===== config.mk =====
export PLATFORM = asap7
export DESIGN_NAME = vram_scan_arbiter
export DESIGN_NICKNAME = d
export VERILOG_FILES = /design/src/rtl/vram_scan_arbiter.sv
export SDC_FILE = /design/constraint.sdc
export NUM_CORES = 1
export LEC_CHECK = 0
export BUFFER_PORTS_ARGS = -buffer_cell BUFx2_ASAP7_75t_R
export CAP_MARGIN = 20
export CELL_PAD_IN_SITES_DETAIL_PLACEMENT = 0
export CELL_PAD_IN_SITES_GLOBAL_PLACEMENT = 2
export CORE_MARGIN = 1.5
export CORE_UTILIZATION = 34
export CORNER = TC
export CTS_CLUSTER_DIAMETER = 40
export DETAILED_ROUTE_END_ITERATION = 8
export PLACE_DENSITY = 0.9
export SYNTH_ARGS = -nofsm -noshare
export SYNTH_HDL_FRONTEND = slang
export SYNTH_SLANG_ARGS = --single-unit

===== constraint.sdc =====
# times in ps, capacitances in fF
create_clock -name clk_25M -period 580 [get_ports clk_25M]
set_input_delay 116 -clock clk_25M [delete_from_list [all_inputs] [get_ports clk_25M]]
set_output_delay 116 -clock clk_25M [all_outputs]
set_load 1 [all_outputs]

===== src/rtl/vram_scan_arbiter.sv =====
// Arbitrates a single-port video RAM between display scan-out and buffered CPU pixel writes.
// Scan reads always win during active video; queued CPU writes retire one per blanking cycle.
module vram_scan_arbiter #(
    parameter int H      = 640,
    parameter int V      = 480,
    parameter int SCALE  = 2,
    parameter int ADDR_W = 15,
    parameter int PIX_W  = 8,
    parameter int FIFO_D = 4
) (
    input  logic              clk_25M,
    input  logic              rst_n,
    input  logic              draw,
    input  logic [31:0]       hPos,
    input  logic [31:0]       vPos,
    input  logic              cpu_wr_valid,
    input  logic [ADDR_W-1:0] cpu_wr_addr,
    input  logic [PIX_W-1:0]  cpu_wr_data,
    output logic              cpu_wr_ready,
    output logic              cpu_wr_err,
    output logic [ADDR_W-1:0] vram_addr,
    output logic [PIX_W-1:0]  vram_wdata,
    output logic              vram_we,
    input  logic [PIX_W-1:0]  vram_rdata,
    output logic [PIX_W-1:0]  pixel_out,
    output logic              pixel_valid
);
    // state    | meaning
    // ST_IDLE  | blanking, write FIFO empty
    // ST_SCAN  | active video, VRAM owned by scan-out
    // ST_WRITE | blanking, retiring one queued CPU write per cycle

    localparam int          PTR_W    = $clog2(FIFO_D);
    localparam int          CNT_W    = PTR_W + 1;
    localparam logic [31:0] H_WORDS  = 32'(H >> SCALE);
    localparam logic [31:0] FB_WORDS = 32'((H >> SCALE) * (V >> SCALE));

    typedef enum logic [1:0] {
        ST_IDLE  = 2'd0,
        ST_SCAN  = 2'd1,
        ST_WRITE = 2'd2
    } state_t;

    state_t            state_q;
    logic [CNT_W-1:0]  count_q, count_d;
    logic [PTR_W-1:0]  wr_ptr_q, rd_ptr_q;
    logic [ADDR_W-1:0] addr_mem_q [FIFO_D];
    logic [PIX_W-1:0]  data_mem_q [FIFO_D];
    logic              err_q;
    logic              draw_q;
    logic              pix_valid_q;
    logic [PIX_W-1:0]  pix_out_q;
    logic [ADDR_W-1:0] vram_addr_q, vram_addr_d;
    logic [PIX_W-1:0]  vram_wdata_d;
    logic              vram_we_d;

    logic [31:0]       scan_full;
    logic [ADDR_W-1:0] scan_addr;
    logic              fifo_empty;
    logic              push, enq, pop, addr_bad;

    assign scan_full  = (vPos >> SCALE) * H_WORDS + (hPos >> SCALE);
    assign scan_addr  = ADDR_W'(scan_full);

    assign fifo_empty   = (count_q == '0);
    assign cpu_wr_ready = (count_q < CNT_W'(FIFO_D));
    assign addr_bad     = (32'(cpu_wr_addr) >= FB_WORDS);
    assign push         = cpu_wr_valid & cpu_wr_ready;
    assign enq          = push & ~addr_bad;
    assign pop          = ~draw & ~fifo_empty;
    assign count_d      = count_q + CNT_W'(enq) - CNT_W'(pop);

    always_comb begin
        vram_addr_d  = vram_addr_q;
        vram_wdata_d = '0;
        vram_we_d    = 1'b0;
        if (draw) begin
            vram_addr_d = scan_addr;
        end else if (pop) begin
            vram_addr_d  = addr_mem_q[rd_ptr_q];
            vram_wdata_d = data_mem_q[rd_ptr_q];
            vram_we_d    = 1'b1;
        end
    end

    // Gated by reset so no stray write or address reaches the macro while held in reset.
    assign vram_addr  = rst_n ? vram_addr_d  : '0;
    assign vram_wdata = rst_n ? vram_wdata_d : '0;
    assign vram_we    = rst_n & vram_we_d;

    assign cpu_wr_err  = err_q;
    assign pixel_out   = pix_out_q;
    assign pixel_valid = pix_valid_q;

    always_ff @(posedge clk_25M or negedge rst_n) begin
        if (!rst_n) begin
            count_q     <= '0;
            wr_ptr_q    <= '0;
            rd_ptr_q    <= '0;
            err_q       <= 1'b0;
            draw_q      <= 1'b0;
            pix_valid_q <= 1'b0;
            pix_out_q   <= '0;
            vram_addr_q <= '0;
            for (int i = 0; i < FIFO_D; i++) begin
                addr_mem_q[i] <= '0;
                data_mem_q[i] <= '0;
            end
        end else begin
            count_q     <= count_d;
            err_q       <= push & addr_bad;
            draw_q      <= draw;
            pix_valid_q <= draw_q;
            pix_out_q   <= draw_q ? vram_rdata : '0;
            vram_addr_q <= vram_addr_d;
            if (enq) begin
                addr_mem_q[wr_ptr_q] <= cpu_wr_addr;
                data_mem_q[wr_ptr_q] <= cpu_wr_data;
                wr_ptr_q             <= wr_ptr_q + PTR_W'(1);
            end
            if (pop) begin
                rd_ptr_q <= rd_ptr_q + PTR_W'(1);
            end
        end
    end

    always_ff @(posedge clk_25M or negedge rst_n) begin
        if (!rst_n) begin
            state_q <= ST_IDLE;
        end else begin
            case (state_q)
                ST_IDLE, ST_SCAN, ST_WRITE: begin
                    if (draw)             state_q <= ST_SCAN;
                    else if (!fifo_empty) state_q <= ST_WRITE;
                    else                  state_q <= ST_IDLE;
                end
                default: state_q <= ST_IDLE;
            endcase
        end
    end

endmodule


===== asap7_excerpts/config.mk =====
# Some lines of asap7/config.mk
# A value set with ?= is a default, which the design's own settings replace.
export DONT_USE_CELLS          = *x1p*_ASAP7* *xp*_ASAP7*
export DONT_USE_CELLS          += SDF* ICG*
export MIN_ROUTING_LAYER       ?= M2
export MIN_CLK_ROUTING_LAYER   ?= M4
export MAX_ROUTING_LAYER       ?= M7

===== asap7_excerpts/tech.lef =====
# Some lines of asap7/lef/asap7_tech_1x_201209.lef
LAYER M1
  TYPE ROUTING ;
  DIRECTION VERTICAL ;
  PITCH 0.036 ;
  WIDTH 0.018 ;
END M1
LAYER M2
  TYPE ROUTING ;
  DIRECTION HORIZONTAL ;
  WIDTH 0.018 ;
  PITCH 0.045 0.036 ;
END M2
LAYER M3
  TYPE ROUTING ;
  DIRECTION VERTICAL ;
  PITCH 0.036 ;
  WIDTH 0.018 ;
END M3
LAYER M4
  TYPE ROUTING ;
  DIRECTION HORIZONTAL ;
  PITCH 0.048 ;
  WIDTH 0.024 ;
END M4
LAYER M5
  TYPE ROUTING ;
  DIRECTION VERTICAL ;
  PITCH 0.048 ;
  WIDTH 0.024 ;
END M5
LAYER M6
  TYPE ROUTING ;
  DIRECTION HORIZONTAL ;
  PITCH 0.064 ;
  WIDTH 0.032 ;
END M6
LAYER M7
  TYPE ROUTING ;
  DIRECTION VERTICAL ;
  PITCH 0.064 ;
  WIDTH 0.032 ;
  TYPE ROUTING ;
  DIRECTION VERTICAL ;
END M7
# Some lines of asap7/lef/asap7sc7p5t_28_R_1x_220121a.lef
SITE asap7sc7p5t
  CLASS CORE ;
  SIZE 0.054 BY 0.270 ;
END asap7sc7p5t

===== asap7_excerpts/setRC.tcl =====
# Some lines of asap7/setRC.tcl
# kohm/um and fF/um, for estimates until the routed wires are extracted.
set_layer_rc -layer M2 -resistance 4.62311E-02 -capacitance 1.84542E-01
set_layer_rc -layer M3 -resistance 3.63251E-02 -capacitance 1.53955E-01
set_layer_rc -layer M4 -resistance 2.03083E-02 -capacitance 1.89434E-01
set_layer_rc -layer M5 -resistance 1.93005E-02 -capacitance 1.71593E-01
set_layer_rc -layer M6 -resistance 1.18619E-02 -capacitance 1.76146E-01
set_layer_rc -layer M7 -resistance 1.25311E-02 -capacitance 1.47030E-01
set_wire_rc -signal -resistance 3.23151E-02 -capacitance 1.73323E-01
set_wire_rc -clock -resistance 5.13971E-02 -capacitance 1.44549E-01

===== asap7_excerpts/cells.lib =====
/* An excerpt, not the whole library; the values are those that the flow read. Cells: for some kinds
   of gate, the type with the most total area after synthesis of the first run. It also covers part
   of the worst setup path after layout of the first run. Some of that path's arcs have their delay
   table, in full. Where several tables fit an arc's edges, the slowest sets its delay; tables that
   set no delay on this path are left out. All files have the units and conditions of the first.
   Other cells, attributes and tables are omitted. */
/* asap7/lib/NLDM/asap7sc7p5t_AO_RVT_TT_nldm_211120.lib.gz */
library (asap7sc7p5t_AO_RVT_TT_nldm_211120) {
  delay_model : table_lookup;
  capacitive_load_unit (1,ff);
  leakage_power_unit : "1pW";
  time_unit : "1ps";
  voltage_unit : "1V";
  input_threshold_pct_fall : 50;
  input_threshold_pct_rise : 50;
  nom_temperature : 25;
  nom_voltage : 0.7;
  output_threshold_pct_fall : 50;
  output_threshold_pct_rise : 50;
  slew_lower_threshold_pct_fall : 10;
  slew_lower_threshold_pct_rise : 10;
  slew_upper_threshold_pct_fall : 90;
  slew_upper_threshold_pct_rise : 90;
  operating_conditions (PVT_0P7V_25C) {
    process : 1;
    temperature : 25;
    voltage : 0.7;
  }
  cell (AO21x1_ASAP7_75t_R) {
    area : 0.08748;
    leakage_power () {
      value : 121.333;
    }
    pin (Y) {
      direction : output;
      function : "(A1 * A2) + (B)";
    }
    pin (A1) {
      direction : input;
      capacitance : 0.556025;
    }
    pin (A2) {
      direction : input;
      capacitance : 0.57002;
    }
    pin (B) {
      direction : input;
      capacitance : 0.570737;
    }
  }
}
/* asap7/lib/NLDM/asap7sc7p5t_INVBUF_RVT_TT_nldm_220122.lib.gz */
library (asap7sc7p5t_INVBUF_RVT_TT_nldm_211120) {
  lu_table_template (delay_template_7x7_x1) {
    variable_1 : input_net_transition;
    variable_2 : total_output_net_capacitance;
  }
  cell (INVx1_ASAP7_75t_R) {
    area : 0.04374;
    pin (Y) {
      direction : output;
      function : "!A";
      timing () {
        related_pin : "A";
        timing_sense : negative_unate;
        timing_type : combinational;
        cell_fall (delay_template_7x7_x1) {
          index_1 ("5, 10, 20, 40, 80, 160, 320");
          index_2 ("0.72, 1.44, 2.88, 5.76, 11.52, 23.04, 46.08");
          values ( \
            "6.00518, 8.39622, 13.0781, 22.4237, 41.1426, 78.379, 153.031", \
            "7.71302, 10.1596, 14.8368, 24.1492, 42.761, 80.0613, 154.617", \
            "10.1061, 13.3743, 18.4017, 27.697, 46.399, 83.5346, 158.105", \
            "13.269, 17.8226, 24.5832, 35.049, 53.655, 90.7296, 165.181", \
            "17.3575, 23.7179, 33.1966, 47.1425, 68.0362, 105.158, 179.514", \
            "22.5185, 31.2389, 44.3655, 63.7283, 92.1292, 134.491, 208.906", \
            "28.6074, 40.4989, 58.5851, 85.3283, 124.678, 182.428, 267.697" \
          );
        }
      }
    }
    pin (A) {
      direction : input;
      capacitance : 0.619928;
    }
  }
}
/* asap7/lib/NLDM/asap7sc7p5t_OA_RVT_TT_nldm_211120.lib.gz */
library (asap7sc7p5t_OA_RVT_TT_nldm_211120) {
  cell (OA211x2_ASAP7_75t_R) {
    area : 0.11664;
    leakage_power () {
      value : 158.446;
    }
    pin (Y) {
      direction : output;
      function : "(A1 * B * C) + (A2 * B * C)";
    }
    pin (A1) {
      direction : input;
      capacitance : 0.488092;
    }
    pin (A2) {
      direction : input;
      capacitance : 0.516908;
    }
    pin (B) {
      direction : input;
      capacitance : 0.393812;
    }
    pin (C) {
      direction : input;
      capacitance : 0.404454;
    }
  }
}
/* asap7/lib/NLDM/asap7sc7p5t_SEQ_RVT_TT_nldm_220123.lib */
library (asap7sc7p5t_SEQ_RVT_TT_nldm_220123) {
  cell (DFFASRHQNx1_ASAP7_75t_R) {
    area : 0.37908;
    leakage_power () {
      value : 288.555;
    }
    pin (QN) {
      direction : output;
      function : "IQN";
    }
    pin (CLK) {
      direction : input;
      capacitance : 0.462899;
    }
    pin (D) {
      direction : input;
      capacitance : 0.561679;
    }
    pin (RESETN) {
      direction : input;
      capacitance : 0.73979;
    }
    pin (SETN) {
      direction : input;
      capacitance : 1.07945;
    }
    ff (IQN,IQNN) {
      clear : "!SETN";
      clocked_on : "CLK";
      next_state : "!D";
      preset : "!RESETN";
    }
  }
}
/* asap7/lib/NLDM/asap7sc7p5t_SIMPLE_RVT_TT_nldm_211120.lib.gz */
library (asap7sc7p5t_SIMPLE_RVT_TT_nldm_211120) {
  lu_table_template (delay_template_7x7_x1) {
    variable_1 : input_net_transition;
    variable_2 : total_output_net_capacitance;
  }
  cell (AND2x2_ASAP7_75t_R) {
    area : 0.08748;
    pin (Y) {
      direction : output;
      function : "(A * B)";
      timing () {
        related_pin : "B";
        timing_sense : positive_unate;
        timing_type : combinational;
        cell_rise (delay_template_7x7_x1) {
          index_1 ("5, 10, 20, 40, 80, 160, 320");
          index_2 ("1.44, 2.88, 5.76, 11.52, 23.04, 46.08, 92.16");
          values ( \
            "19.3874, 22.9997, 29.2926, 41.028, 63.9819, 109.645, 200.823", \
            "21.042, 24.6474, 30.9179, 42.684, 65.5665, 111.298, 202.421", \
            "24.0901, 27.6689, 33.958, 45.7099, 68.6626, 114.338, 205.529", \
            "29.1856, 32.8519, 39.2134, 50.9233, 73.883, 119.549, 210.757", \
            "35.9253, 39.6315, 46.0417, 57.8838, 80.9535, 126.654, 217.862", \
            "44.7857, 48.6958, 55.1477, 66.9493, 90.0904, 136.087, 227.247", \
            "55.5272, 59.9823, 66.7524, 78.5316, 101.355, 147.208, 238.648" \
          );
        }
      }
    }
    pin (A) {
      direction : input;
      capacitance : 0.483326;
    }
    pin (B) {
      direction : input;
      capacitance : 0.526322;
    }
  }
  cell (NOR2x1_ASAP7_75t_R) {
    area : 0.08748;
    leakage_power () {
      value : 82.0628;
    }
    pin (Y) {
      direction : output;
      function : "(!A * !B)";
    }
    pin (A) {
      direction : input;
      capacitance : 1.00136;
    }
    pin (B) {
      direction : input;
      capacitance : 1.01718;
    }
  }
  cell (XNOR2x2_ASAP7_75t_R) {
    area : 0.16038;
    pin (Y) {
      direction : output;
      function : "(A * B) + (!A * !B)";
      timing () {
        related_pin : "B";
        timing_sense : negative_unate;
        timing_type : combinational;
        when : "!A";
        cell_rise (delay_template_7x7_x1) {
          index_1 ("5, 10, 20, 40, 80, 160, 320");
          index_2 ("1.44, 2.88, 5.76, 11.52, 23.04, 46.08, 92.16");
          values ( \
            "28.2009, 31.5034, 37.5101, 49.0756, 71.9245, 117.524, 208.631", \
            "29.7374, 33.0178, 39.0257, 50.5758, 73.4686, 119.048, 210.176", \
            "32.7222, 36.0274, 42.0367, 53.5888, 76.4557, 122.054, 213.177", \
            "37.669, 40.9712, 46.978, 58.5278, 81.3783, 126.973, 218.096", \
            "44.5061, 47.8157, 53.7842, 65.2982, 88.2336, 133.836, 224.96", \
            "53.7529, 57.0743, 63.1054, 74.6642, 97.5038, 143.118, 234.351", \
            "66.361, 69.7337, 75.8047, 87.4162, 110.3, 156.066, 247.003" \
          );
        }
      }
    }
    pin (A) {
      direction : input;
      capacitance : 0.972655;
    }
    pin (B) {
      direction : input;
      capacitance : 0.940348;
    }
  }
}

== Yosys cells after proc, flatten, opt, wreduce, memory -nomap -nowiden ==
Index checks and enable logic that the tools add are counted.

* Bits in writable memories: 0
* Bits in registers: 125
* Memories kept: 0
* Bits of input ports: 99
* Output and inout bits: 35
* Bits in read-only memories: 0
* Word-level logic and storage cells: 60
* Latch bits: 0

* Multipliers: 1
* Equality and inequality tests: 0
* Shift-type cells: 0
* Muxes and demuxes: 21
* Order comparisons: 5
* Bitwise logic cells: 10
* Reductions and logical operators: 2
* Add/sub/neg operators: 5
* Div/mod/pow operators: 0

{| class="wikitable"
|+ Operators by type and width
! kind !! number
|-
| 2-to-1 mux 15 bit || 6
|-
| bitwise mux 60 bit || 1
|-
| 2-to-1 mux 8 bit || 7
|-
| bitwise mux 32 bit || 1
|-
| binary-select mux 15 bit (select 2 bit) || 1
|-
| demux 15 bit (select 2 bit) || 1
|-
| multiplier 30 x 3 -> 10 bit (second input constant) || 1
|-
| binary-select mux 8 bit (select 2 bit) || 1
|-
| demux 8 bit (select 2 bit) || 1
|-
| adder 15 bit || 1
|-
| greater-or-equal comparator 15 bit (second input constant) || 1
|-
| greater-or-equal comparator 3 bit (second input constant) || 2
|-
| inverter 2 -> 3 bit || 2
|-
| bitwise AND 1 bit || 5
|-
| adder 2 x 1 -> 2 bit (second input constant) || 2
|-
| adder 3 x 1 -> 3 bit || 1
|-
| zero test 3 bit || 1
|-
| less-than comparator 3 x 1 -> 1 bit (second input constant) || 1
|-
| less-than comparator 3 bit (second input constant) || 1
|-
| inverter 1 bit || 3
|-
| subtractor 3 x 1 -> 3 bit || 1
|-
| 2-to-1 mux 1 bit || 2
|-
| logical AND 1 bit || 1
|}

== Depth between registers and ports, before layout ==
Gate-level depths: netlist of the first run.

* Word-level depth: 7
* Depth in mapped cells: 14
* Gate-level depth less buffers: 13

== Worst setup path before layout of the first run ==
No wires, ideal clock.

* Kind: input -> output
* From: in vPos[3]
* To: out vram_addr[13]
* Slack: -4.4 ps
* Data required time: 464.0 ps
* Arrival time: 468.4 ps
* Stages on the path: 12
* Buffers on the path: 1
* Cell sequence: BUFx3 > INVx1 > FAx1 > MAJx2 > INVx1 > FAx1 > INVx1 > FAx1 > MAJx2 > MAJx2 > XNOR2x1 > OA211x2

* Longest elaborated chain between the ends: 4

{| class="wikitable"
|+ RTL lines
! item !! RTL line !! RTL
|-
| start, declared || 15 || <nowiki>input logic [31:0] vPos,</nowiki>
|-
| multiplier 30 x 3 -> 10 bit || 62 || <nowiki>assign scan_full = (vPos >> SCALE) * H_WORDS + (hPos >> SCALE);</nowiki>
|-
| adder 15 bit || 62 ||
|-
| 2-to-1 mux 15 bit || 77 || <nowiki>if (draw) begin</nowiki>
|-
| 2-to-1 mux 15 bit || 87 || <nowiki>assign vram_addr = rst_n ? vram_addr_d : '0;</nowiki>
|-
| end, declared || 21 || <nowiki>output logic [ADDR_W-1:0] vram_addr,</nowiki>
|}

Every way passes these cells.

== Worst setup path in the final report of the first run ==
* From: in vPos[2]
* To: out vram_addr[11]

* Longest elaborated chain between the ends: 4

{| class="wikitable"
|+ RTL lines
! item !! RTL line !! RTL
|-
| multiplier 30 x 3 -> 10 bit || 62 ||
|-
| adder 15 bit || 62 ||
|-
| 2-to-1 mux 15 bit || 77 ||
|-
| net vram_addr_d[11] || 53 || <nowiki>logic [ADDR_W-1:0] vram_addr_q, vram_addr_d;</nowiki>
|-
| 2-to-1 mux 15 bit || 87 ||
|}

The timed path passes the listed nets, and every way through them passes these cells.

== The excerpt's cells in the synthesized netlist of the first run ==
{| class="wikitable"
|+ Cells by type
! library cell !! number !! area (um^2)
|-
| DFFASRHQNx1 || 125 || 47.385
|-
| AO21x1 || 110 || 9.623
|-
| NOR2x1 || 91 || 7.961
|-
| OA211x2 || 60 || 6.998
|-
| INVx1 || 89 || 3.893
|-
| XNOR2x2 || 18 || 2.887
|-
| AND2x2 || 31 || 2.712
|-
| other types (33) || 219 || 22.789
|-
| total || 743 || 104.247
|}

== Slew, load and delay along the final worst setup path of the first run ==
With extracted wires. A load is pins plus wire; the timer also models wire resistance, so a delay can differ from the table's value at that load.

* Kind: input -> output
* Arrival at the input port: 116.0 ps

{| class="wikitable"
|+ Arc by arc
! library cell !! timing arc !! transitions !! wire delay to the input (ps) !! slew at the input (ps) !! load (fF) !! cell delay (ps) !! arrival at the output (ps)
|-
| BUFx12f || A->Y || fall->fall || 0.3 || 0.8 || 5.03 || 14.2 || 130.5
|-
| BUFx4f || A->Y || fall->fall || 0.7 || 8.4 || 4.96 || 20.5 || 151.7
|-
| XOR2x2 || A->Y || fall->rise || 0.4 || 13.9 || 1.66 || 35.6 || 187.7
|-
| MAJx2 || C->Y || rise->rise || 0.1 || 13.6 || 0.78 || 23.6 || 211.3
|-
| MAJx2 || A->Y || rise->rise || 0.1 || 9.8 || 1.32 || 23.2 || 234.6
|-
| INVx2 || A->Y || rise->fall || 0.1 || 12.1 || 1.86 || 8.5 || 243.3
|-
| FAx1 || A->CON || fall->rise || 0.0 || 9.3 || 1.47 || 26.8 || 270.1
|-
| INVx1 || A->Y || rise->fall || 0.1 || 44.8 || 1.86 || 20.5 || 290.8
|-
| FAx1 || A->CON || fall->rise || 0.1 || 23.5 || 1.86 || 33.9 || 324.8
|-
| XNOR2x2 || A->Y || rise->fall || 0.1 || 51.8 || 0.88 || 43.7 || 368.6
|-
| XNOR2x2 || B->Y || fall->rise || 0.1 || 10.2 || 0.65 || 28.0 || 396.6
|-
| AO21x1 || A2->Y || rise->rise || 0.0 || 9.3 || 1.18 || 20.2 || 416.9
|-
| AND2x2 || B->Y || rise->rise || 0.1 || 15.8 || 1.03 || 21.8 || 438.7
|-
| BUFx3 || A->Y || rise->rise || 0.2 || 12.6 || 1.15 || 17.4 || 456.3
|}

* Arrival time: 456.4 ps
* Data required time: 464.0 ps
* Slack: 7.6 ps

==> results of run 1 <==
-- power by group --
part / internal (mW) / leakage [nW] / switching (mW)
registers: 0.427 / 21.9 / 0.0955
logic: 0.348 / 51.7 / 0.266
clock network: 0.148 / 7.28 / 0.121
total: 0.923 / 80.8 / 0.482
-- cells in the final DEF (no fill, tap or decap), types with 4 or more instances in the layout --
master / synthesis / final
DFFASRHQNx1_ASAP7_75t_R: 125 / 125
TIEHIx1_ASAP7_75t_R: 1 / 125
AO21x1_ASAP7_75t_R: 110 / 110
NOR2x1_ASAP7_75t_R: 91 / 91
INVx1_ASAP7_75t_R: 89 / 87
BUFx2_ASAP7_75t_R: 40 / 85
OA211x2_ASAP7_75t_R: 60 / 60
NAND2x1_ASAP7_75t_R: 55 / 54
AND2x2_ASAP7_75t_R: 31 / 30
BUFx3_ASAP7_75t_R: 4 / 30
OR3x1_ASAP7_75t_R: 19 / 19
XNOR2x2_ASAP7_75t_R: 18 / 18
BUFx10_ASAP7_75t_R: 0 / 18
OA21x2_ASAP7_75t_R: 17 / 17
AND3x1_ASAP7_75t_R: 15 / 15
XOR2x2_ASAP7_75t_R: 9 / 9
MAJx2_ASAP7_75t_R: 7 / 7
OR2x2_ASAP7_75t_R: 6 / 6
FAx1_ASAP7_75t_R: 6 / 6
BUFx6f_ASAP7_75t_R: 3 / 6
AND4x1_ASAP7_75t_R: 5 / 5
INVx4_ASAP7_75t_R: 0 / 5
OAI21x1_ASAP7_75t_R: 4 / 4
XNOR2x1_ASAP7_75t_R: 4 / 4
INVx5_ASAP7_75t_R: 0 / 4
INVx6_ASAP7_75t_R: 0 / 4
-- final cells by class --
cell class,count,area [um2]
well taps,128,3.73
clock buffers,19,3.78
repair buffers,127,10.7
fillers,1552,177
flip-flops and latches,125,47.4
clock inverters,13,1.31
inverters,91,4.14
tie cells,125,5.47
multi-input cells,476,48.6
-- kinds of logic (layout without fill, tap and decap cells) --
logic type                 after synthesis  count (layout)
buffers and inverters                  141             250
and+or+nand+nor                        228             228
adders and majority gates               14              14
DFF                                    125             125
other                                    1             125
xor gates and xnor gates                32              32
AOI/OAI and AO/OA                      202             202
-- per-stage QoR --
step	std cells	power [mW]	setup slack, ps	cell area (um2)	utilization (%)
2_1_floorplan	867	1.05	2.43	110	-
3_3_place_gp	1070	1.14	-25.4	119	39.4
3_5_place_dp	1070	1.14	-22.7	119	39.4
4_1_cts	1103	1.41	-4.83	125	41.3
5_1_grt	1104	1.46	-6.68	125	41.4
6_report	1104	1.40	7.57	125	41.4
-- timing repair --
| item | 4_1_cts | 5_1_grt |
|---|---|---|
| endpoints found under the hold margin | 0 | 0 |
| setup buffers | 1 | 1 |
| gates resized for setup | 13 | 11 |
| setup endpoints to repair | 4 | 4 |
| pin swaps | 10 | 15 |
-- state kept, by name, indices dropped and copies added (netlist names) --
register and flops:
addr_mem_q 60, count_q 3, cpu_wr_err 1, data_mem_q 32
draw_q 1, pixel_out 8, pixel_valid 1, rd_ptr_q 2
vram_addr_q 15, wr_ptr_q 2
-- critical path, cell delays in order --
cell and delay, ps:
BUFx12f_ASAP7_75t_R 14, BUFx4f_ASAP7_75t_R 21, XOR2x2_ASAP7_75t_R 36, MAJx2_ASAP7_75t_R 24, MAJx2_ASAP7_75t_R 23, INVx2_ASAP7_75t_R 9, FAx1_ASAP7_75t_R 27, INVx1_ASAP7_75t_R 21
FAx1_ASAP7_75t_R 34, XNOR2x2_ASAP7_75t_R 44, XNOR2x2_ASAP7_75t_R 28, AO21x1_ASAP7_75t_R 20, AND2x2_ASAP7_75t_R 22, BUFx3_ASAP7_75t_R 17
-- layer usage --
metal  up-vias  part of all wire (%)
M1        2723                     -
M2        3859                    40
M3         292                    47
M4          82                   7.4
M5           0                   5.2
M6           0                     0
M7           -                     0
-- worst max path at each step --
stage	endpoint	depth (start not counted)
after floorplan	vram_addr[13]	14
final	vram_addr[11]	14
after CTS	vram_addr[13]	15
after global placement	vram_addr[13]	15
after detailed placement	vram_addr[13]	15
after global routing	vram_addr[13]	14
==> flow_metrics.py, run 1 <==
metrics = {
    "cells_and_area": {
        "nets": 1068,
        "layout-area-overhead-vs-synth_pct": 20.0,
        "num_antenna_cells": 0,
        "post_route_cells_drive_above_1_share_pct": 32.6,
    },
    "synth": {
        "synth-seq-cells": 125,
        "synth_top_area_share_pct": 45.5,
        "ys_top_cells_by_area": "DFFASRHQNx1_ASAP7_75t_R 45%, AO21x1_ASAP7_75t_R 9.2%, NOR2x1_ASAP7_75t_R 7.6%",
        "synth-warning-count": 1,
        "dominantRegCellSynth": "DFFASRHQNx1_ASAP7_75t_R",
        "synth.distinct_cells": 40,
        "async_s_r_ff_share_synth_pct": 100,
        "yosys.area_share.xor_xnor_pct": 4.99,
        "sequential_fraction_of_the_synthesis_area_pct": 45.5,
        "post_synth.cell_area_avg_um2": 0.140,
        "main_combinational_cell_family_by_area_after_synthesis": "simple AND/OR/NAND/NOR gates",
        "post_synth_most_frequent_cells": "125 x DFFASRHQNx1_ASAP7_75t_R, 110 x AO21x1_ASAP7_75t_R, 91 x NOR2x1_ASAP7_75t_R, 89 x INVx1_ASAP7_75t_R, 60 x OA211x2_ASAP7_75t_R",
        "synth_compound_gate_area_share_pct": 19.6,
        "synthesis.instances": 743,
        "synth_simple_gate_area_share_pct": 19.7,
        "syn-cell-area_um2": 104,
        "synthMostInstantiatedCell": "DFFASRHQNx1_ASAP7_75t_R",
        "synth_adder_area_share_pct": 2.20,
        "synth_area_leader_cell": "DFFASRHQNx1_ASAP7_75t_R",
    },
    "floorplanning": {
        "floorplan.die_area_um2": 421,
        "num_rows": 64,
        "floorplan.core_area_um2": 302,
        "die_height_um": 20.5,
        "floorplan.initialDensity_pct": 34.5,
        "floorplan.io_pins": 134,
        "chipWidth_um": 20.5,
    },
    "timing": {
        "timing.final.setup_violations": 0,
        "slew_headroom_pct": 46.8,
        "clock.fmax_ghz": 1.75,
        "finalSetupTns_ps": 0,
        "rsz0062_at_grt": "yes",
        "worstMarginPinSlew_ps": 170,
        "finalMaxSlewViolations": 0,
        "worst_hold_slack_ps": 42.4,
        "report.final.hold_viol_count": 0,
        "timing.final.crit_period_ps": 572,
        "fin_skew_ps": 4.87,
        "final.period_utilization_pct": 98.7,
    },
    "placed_design": {
        "place_hpwl_um": 1420,
        "port-buffer-count": 94,
        "finalWeightedCongestion": 0.537,
    },
    "global_routing": {
        "global_route.usage.m2_pct": 13.8,
        "groute.layer.m4.usage_pct": 1.80,
        "grt-busiest-layer": "M2",
        "grt.m3_usage_pct": 12.0,
        "grt_pass1_wl_um": 3270,
        "grt_usage_pct": 6.15,
        "vias_in_the_first_global_route": 6582,
        "globalRouteOverflowTotal": 0,
        "grt_start_max_net_pins": 52,
    },
    "critical_path": {
        "worst_ep_required_time_ps": 464,
        "rrSetupSlack_ps": 234,
        "critPathCaptureType": "output pin",
        "reg2reg_to": "vram_addr_q[14]",
        "critical_path_class": "in2out",
        "reg2reg_from": "rd_ptr_q[0]",
        "setup.worst_path.start_class": "primary input",
        "timing.critical_path.fanout_max": 6,
        "r2r.worst_path.cells": 9,
        "critPathArrivalTime_ps": 456,
        "start_point_of_the_critical_path": "vPos[2]",
    },
    "run": {
        "drv_cap": 0,
    },
    "clock_network": {
        "clock_tree.htree_level_count": 4,
        "clk_path_buf_depth": 2,
        "clock_transition_at_path_regs_ps": 15,
        "clock_tree.root_cell": "BUFx4_ASAP7_75t_R",
        "tritoncts": "built",
        "clkLatencyLatePin_ps": 83,
        "cts_num_sinks": 125,
        "hold_buffers": 0,
        "numCtsBuffers": 17,
    },
    "power": {
        "pwr_density_cell_nw_per_um2": 11200,
        "leakagePower_nw": 80.8,
        "vdd.ir_drop.worst_mv": 3.46,
    },
    "detailed_routing": {
        "drt_iter0_drc": 200,
        "detail_route.first_pass.iterations": 4,
        "drc": 0,
        "wl_m3_um": 986,
        "average_wire_length_per_cell_after_detail_routing_um": 1.88,
        "wl_m2_um": 827,
        "route.final.wire_length_um": 2080,
        "route.m4.wl_um": 154,
        "via_count": 6956,
        "ant_nets": 0,
        "routed_via_density": 6.30,
    },
    "min_path": {
        "hold_class": "in2async",
    },
    "run_status": {
        "result_of_the_run": "finished clean",
    },
}
No activity file was read; power rests on OpenSTA's default activity.
==> run 2: changes to the inputs <==
--- a/config.mk
+++ b/config.mk
@@ -5,7 +5,7 @@
 export SDC_FILE = /design/constraint.sdc
 export NUM_CORES = 1
 export LEC_CHECK = 0
-export BUFFER_PORTS_ARGS = -buffer_cell BUFx2_ASAP7_75t_R
+export BUFFER_PORTS_ARGS = -buffer_cell BUFx4_ASAP7_75t_R
 export CAP_MARGIN = 20
 export CELL_PAD_IN_SITES_DETAIL_PLACEMENT = 0
 export CELL_PAD_IN_SITES_GLOBAL_PLACEMENT = 2
==> run 2 against run 1 <==
Compared with the run above: hold slack gained 1.7 ps; wire length grew 1.5%; count of clock-buffer cells in the layout grew 1; largest power group unchanged; design area grew 2.8%; clock skew grew 0.17 ps; total power grew 1.5%; fmax is essentially flat; flip-flop and latch count is the same; core utilization grew 1.1 points.
==> flow_metrics.py, run 2 (synthesis results as in run 1) <==
metrics = {
    "critical_path": {
        "cell_type_group_with_the_largest_total_delay_on_the_critical_path": "adder cells",
        "critPathCaptureType": "output pin",
        "worstPathCellList": "BUFx12f -> NAND2x2 -> FAx1 -> BUFx3 -> MAJx2 -> INVx2 -> FAx1 -> BUFx3 -> MAJx2 -> MAJx2 -> AO221x1 -> OA22x2 -> AOI21x1 -> BUFx4f",
        "r2r.worst_path.cells": 9,
        "critPathArrivalTime_ps": 456,
        "worst_ep_required_time_ps": 464,
        "critical_path.most_common_cell": "MAJx2_ASAP7_75t_R",
        "reg2reg_to": "vram_addr_q[14]",
        "rrSetupSlack_ps": 229,
        "critical_path_class": "in2out",
        "reg2reg_from": "rd_ptr_q[0]",
        "worst_path_max_delay_cell": "FAx1_ASAP7_75t_R",
        "critical_path.n_buffers_inverters": 5,
        "max_stage_delay_ps": 43,
        "timing.critical_path.fanout_max": 4,
        "setup.worst_path.start_class": "primary input",
    },
    "global_routing": {
        "grt_start_max_net_pins": 53,
        "globalRouteOverflowTotal": 0,
        "grt_pass1_wl_um": 3350,
        "vias_in_the_first_global_route": 6595,
        "grt_usage_pct": 6.27,
    },
    "timing": {
        "finalSetupTns_ps": 0,
        "timing.final.setup_violations": 0,
        "worstMarginPinSlew_ps": 170,
        "timing.final.crit_period_ps": 572,
        "fin_skew_ps": 5.04,
        "rsz0062_at_grt": "yes",
        "finalMaxSlewViolations": 0,
        "final.period_utilization_pct": 98.7,
        "worst_hold_slack_ps": 44.1,
        "clock.fmax_ghz": 1.75,
        "slew_headroom_pct": 46.9,
        "postLayoutSetupSlackWorst_ps": 7.67,
        "report.final.hold_viol_count": 0,
    },
    "detailed_routing": {
        "average_wire_length_per_cell_after_detail_routing_um": 1.90,
        "drt_iter0_drc": 158,
        "routed_via_density": 6.36,
        "ant_nets": 0,
        "detail_route.first_pass.iterations": 4,
        "via_count": 7062,
        "drc": 0,
        "route.final.wire_length_um": 2110,
    },
    "min_path": {
        "hold_class": "in2async",
    },
    "cells_and_area": {
        "post_route_cells_drive_above_1_share_pct": 33.0,
        "stdcell_area_um2": 129,
        "flip_flop_count_of_the_largest_register_after_layout": 60,
        "final_cell_count_no_fill": 1110,
        "num_antenna_cells": 0,
        "nets": 1074,
        "layout_common_cells": "125 x DFFASRHQNx1_ASAP7_75t_R, 125 x TIEHIx1_ASAP7_75t_R, 110 x AO21x1_ASAP7_75t_R, 91 x NOR2x1_ASAP7_75t_R, 87 x INVx1_ASAP7_75t_R",
        "reg.largest.list": "addr_mem_q: 60 flops, data_mem_q: 32 flops, vram_addr_q: 15 flops",
        "layout-area-overhead-vs-synth_pct": 23.3,
        "final.fill_count": 1523,
        "registers.top_by_ff_count": "addr_mem_q",
    },
    "floorplanning": {
        "chipWidth_um": 20.5,
        "die_height_um": 20.5,
        "floorplan.core_area_um2": 302,
        "floorplan.die_area_um2": 421,
        "floorplan.io_pins": 134,
        "floorplan.initialDensity_pct": 34.5,
        "num_rows": 64,
    },
    "power": {
        "vdd.ir_drop.worst_mv": 3.10,
        "pwr_density_cell_nw_per_um2": 11100,
        "leakagePower_nw": 86.4,
    },
    "placed_design": {
        "finalWeightedCongestion": 0.528,
        "place_hpwl_um": 1420,
        "placement.setup.worst_slack_ps": -32.2,
        "port-buffer-count": 94,
        "dpl-instance-area_um2": 122,
        "dpl.cell_count": 1070,
    },
    "clock_network": {
        "cts_num_sinks": 125,
        "tritoncts": "built",
        "clock_transition_at_path_regs_ps": 15,
        "clock_tree.root_cell": "BUFx4_ASAP7_75t_R",
        "clk_path_buf_depth": 2,
        "clock_tree.htree_level_count": 4,
        "hold_buffers": 0,
        "clkLatencyLatePin_ps": 83,
        "numCtsBuffers": 17,
    },
    "run": {
        "drv_cap": 0,
    },
    "run_status": {
        "result_of_the_run": "finished clean",
    },
}
## run 2: cell types whose count changed in the layout (fill, tap and decap cells not counted), sizes merged
cell	delta
BUF	+7
CKINVDC	+2
INV	-3
## run 2: worst max path at each step
stage | startpoint | to | slack (ps) | cells after the start
2_1_floorplan | vPos[2] | vram_addr[13] | 2 | 14
3_3_place_gp | vPos[2] | vram_addr[13] | -34 | 15
3_5_place_dp | vPos[2] | vram_addr[13] | -32 | 15
4_1_cts | vPos[2] | vram_addr[13] | 0.3 | 15
5_1_grt | vPos[2] | vram_addr[13] | -8 | 14
6_report | vPos[2] | vram_addr[14] | 8 | 14
## run 2: metal layers
layer	global-route usage, %	wire length (um)
M7	0	0
M6	0	0
M5	2.24	107
M4	1.85	141
M3	12.1	1000
M2	14.6	858
## run 2: cell type report
cell class	count	area (um2)	area share [%]
repair buffers	133	13.6	10.6
well taps	128	3.73	2.90
inverters	91	4.16	3.23
tie cells	125	5.47	4.25
flip-flops and latches	125	47.4	36.9
clock buffers	20	3.95	3.07
multi-input cells	476	48.6	37.8
clock inverters	12	1.65	1.28
## run 2: repair_timing
action | 4_1_cts | 5_1_grt
pin swaps | 18 | 11
endpoints found under the setup margin | 4 | 4
setup buffers | 5 | 3
gates resized for setup | 23 | 2
## run 2: metrics by stage
stage | power, mW | util, %
floorplan | 1.05 | -
global placement | 1.15 | 40.2
detailed placement | 1.15 | 40.2
CTS | 1.43 | 42.4
global route | 1.48 | 42.5
finish | 1.43 | 42.5
## run 2: worst reg2reg max path: stages (launching register included)
cell	delay (ps)
DFFASRHQNx1_ASAP7_75t_R	59
BUFx3_ASAP7_75t_R	63
INVx1_ASAP7_75t_R	42
AO21x1_ASAP7_75t_R	28
OR2x2_ASAP7_75t_R	22
OA211x2_ASAP7_75t_R	36
AO21x1_ASAP7_75t_R	24
OA22x2_ASAP7_75t_R	28
BUFx3_ASAP7_75t_R	19
NAND2x1_ASAP7_75t_R	9
## run 2: power by group
part	internal, mW	leakage [nW]	switching, mW
clock	0.153	7.42	0.119
sequential	0.427	21.9	0.0916
combinational	0.364	57.1	0.271
==> run 3: changes to the inputs <==
--- a/config.mk
+++ b/config.mk
@@ -14,7 +14,7 @@
 export CORNER = TC
 export CTS_CLUSTER_DIAMETER = 40
 export DETAILED_ROUTE_END_ITERATION = 8
-export PLACE_DENSITY = 0.9
+export PLACE_DENSITY_LB_ADDON = 0.1
 export SYNTH_ARGS = -nofsm -noshare
 export SYNTH_HDL_FRONTEND = slang
 export SYNTH_SLANG_ARGS = --single-unit
==> run 3 against run 2 <==
Compared with the run above: clock skew about the same; clock power up 3%; via count up 1.4%; hold slack better by 5.4 ps; design area down 0.61%; non-clock buffer count down 10; final cell count down 0.99%; wire length up 9.5%; core utilization down 0.26 points.
==> flow_metrics.py, run 3 (synthesis results as in run 1) <==
metrics = {
    "detailed_routing": {
        "drt_iter0_drc": 198,
        "average_wire_length_per_cell_after_detail_routing_um": 2.10,
        "via_count": 7160,
        "ant_nets": 0,
        "detail_route.first_pass.iterations": 4,
        "routed_via_density": 6.52,
        "drc": 0,
        "route.final.wire_length_um": 2310,
    },
    "cells_and_area": {
        "reg.largest.list": "addr_mem_q: 60 flops, data_mem_q: 32 flops, vram_addr_q: 15 flops",
        "flip_flop_count_of_the_largest_register_after_layout": 60,
        "combined_area_of_the_multi_input_logic_cells_um2": 48.6,
        "stdcell_area_um2": 128,
        "post_route_cells_drive_above_1_share_pct": 32.3,
        "layout-area-overhead-vs-synth_pct": 22.6,
        "final.fill_count": 1543,
        "final_cell_count_no_fill": 1099,
        "layout_common_cells": "125 x DFFASRHQNx1_ASAP7_75t_R, 125 x TIEHIx1_ASAP7_75t_R, 110 x AO21x1_ASAP7_75t_R, 91 x NOR2x1_ASAP7_75t_R",
        "nets": 1064,
        "registers.top_by_ff_count": "addr_mem_q",
        "regArea_um2": 47.4,
        "num_antenna_cells": 0,
    },
    "critical_path": {
        "critPathCaptureType": "output pin",
        "critPathArrivalTime_ps": 462,
        "start_point_of_the_critical_path": "vPos[2]",
        "timing.critical_path.fanout_max": 4,
        "r2r.worst_path.cells": 9,
        "reg2reg_from": "rd_ptr_q[0]",
        "setup.worst_path.start_class": "primary input",
        "rrSetupSlack_ps": 234,
        "worst_ep_required_time_ps": 464,
        "critical_path_class": "in2out",
    },
    "floorplanning": {
        "floorplan.initialDensity_pct": 34.5,
        "num_rows": 64,
        "floorplan.die_area_um2": 421,
        "floorplan.core_area_um2": 302,
        "chipWidth_um": 20.5,
        "floorplan.io_pins": 134,
        "die_height_um": 20.5,
    },
    "power": {
        "vdd.ir_drop.worst_mv": 3.29,
        "leakagePower_nw": 86.5,
        "pwr_density_cell_nw_per_um2": 11300,
        "power_mw": 1.44,
    },
    "placed_design": {
        "dpl.cell_count": 1066,
        "port-buffer-count": 94,
        "dpl-instance-area_um2": 122,
        "place_hpwl_um": 1580,
        "finalWeightedCongestion": 0.519,
    },
    "timing": {
        "clock.fmax_ghz": 1.73,
        "worstMarginPinSlew_ps": 180,
        "timing.final.setup_violations": 0,
        "finalMaxSlewViolations": 0,
        "timing.final.crit_period_ps": 578,
        "fin_skew_ps": 5.04,
        "final.period_utilization_pct": 99.7,
        "finalSetupTns_ps": 0,
        "slew_headroom_pct": 43.8,
        "rsz0062_at_grt": "yes",
        "report.final.hold_viol_count": 0,
    },
    "clock_network": {
        "hold_buffers": 0,
        "clock_tree.root_cell": "BUFx4_ASAP7_75t_R",
        "clock_tree.htree_level_count": 4,
        "cts_num_sinks": 125,
        "clk_path_buf_depth": 2,
        "clkLatencyLatePin_ps": 84,
        "numCtsBuffers": 17,
        "clock_transition_at_path_regs_ps": 13,
        "tritoncts": "built",
    },
    "global_routing": {
        "grt_start_max_net_pins": 93,
        "grt.m3_usage_pct": 14.3,
        "vias_in_the_first_global_route": 7033,
        "grt_pass1_wl_um": 3650,
        "globalRouteOverflowTotal": 0,
        "global_route.usage.m2_pct": 15.3,
        "grt_usage_pct": 6.92,
        "grt-busiest-layer": "M2",
        "groute.layer.m4.usage_pct": 1.93,
    },
    "min_path": {
        "hold_class": "in2async",
    },
    "run": {
        "drv_cap": 0,
    },
    "run_status": {
        "result_of_the_run": "finished clean",
    },
}
run 3: worst max-delay path, cell delays in order:
cell	delay, ps
BUFx12f_ASAP7_75t_R	14
AND2x4_ASAP7_75t_R	18
FAx1_ASAP7_75t_R	20
INVx1_ASAP7_75t_R	16
MAJx2_ASAP7_75t_R	29
MAJx2_ASAP7_75t_R	31
INVx2_ASAP7_75t_R	10
FAx1_ASAP7_75t_R	21
INVx1_ASAP7_75t_R	21
FAx1_ASAP7_75t_R	25
MAJx2_ASAP7_75t_R	33
MAJx2_ASAP7_75t_R	28
XNOR2x1_ASAP7_75t_R	22
OA211x2_ASAP7_75t_R	34
BUFx6f_ASAP7_75t_R	19
run 3: stage by stage:
| step | utilization, % | worst slack [ps] | hold WS (ps) |
|---|---|---|---|
| 3_5_place_dp | 40.2 | -35.4 | 61.6 |
| 3_3_place_gp | 40.2 | -36.9 | 60.9 |
| 6_report | 42.3 | 1.92 | 49.5 |
| 5_1_grt | 42.3 | -15.2 | 43.5 |
| 2_1_floorplan | - | 2.43 | 56.9 |
| 4_1_cts | 42.3 | -7.74 | 48.3 |
run 3: final timing paths:
path | to
worst min-delay path | pixel_out[5]
worst min register to register | pixel_valid
worst max register to register | vram_addr_q[14]
worst max-delay path | vram_addr[13]
min in group clk_25M | draw_q
max in group asynchronous | data_mem_q[3]
run 3: repair_timing:
action,CTS,global route
pin swaps,19,8
setup buffers,2,0
resized for setup,23,3
setup endpoints to repair,4,5
run 3: report_power, final:
group | internal, mW | switching, mW | leakage (nW) | total [mW]
logic | 0.361 | 0.281 | 57.0 | 0.642
clock network | 0.179 | 0.101 | 7.65 | 0.279
registers | 0.428 | 0.0927 | 21.9 | 0.520
run 3: metal layers:
layer / wire length, um / vias up
M2: 928 / 4073
M3: 1150 / 313
M1: - / 2714
M5: 81 / 0
M6: 0 / 0
M7: 0 / -
M4: 147 / 60
run 3: layout make-up:
cell class / instances / share of cell area (%)
Sequential cell: 125 / 37.1
Tap cell: 128 / 2.92
Clock inverter: 3 / 0.171
Inverter: 91 / 3.26
Clock buffer: 28 / 3.99
Tie cell: 125 / 4.28
Timing Repair Buffer: 123 / 10.2
Multi-Input combinational cell: 476 / 38.1
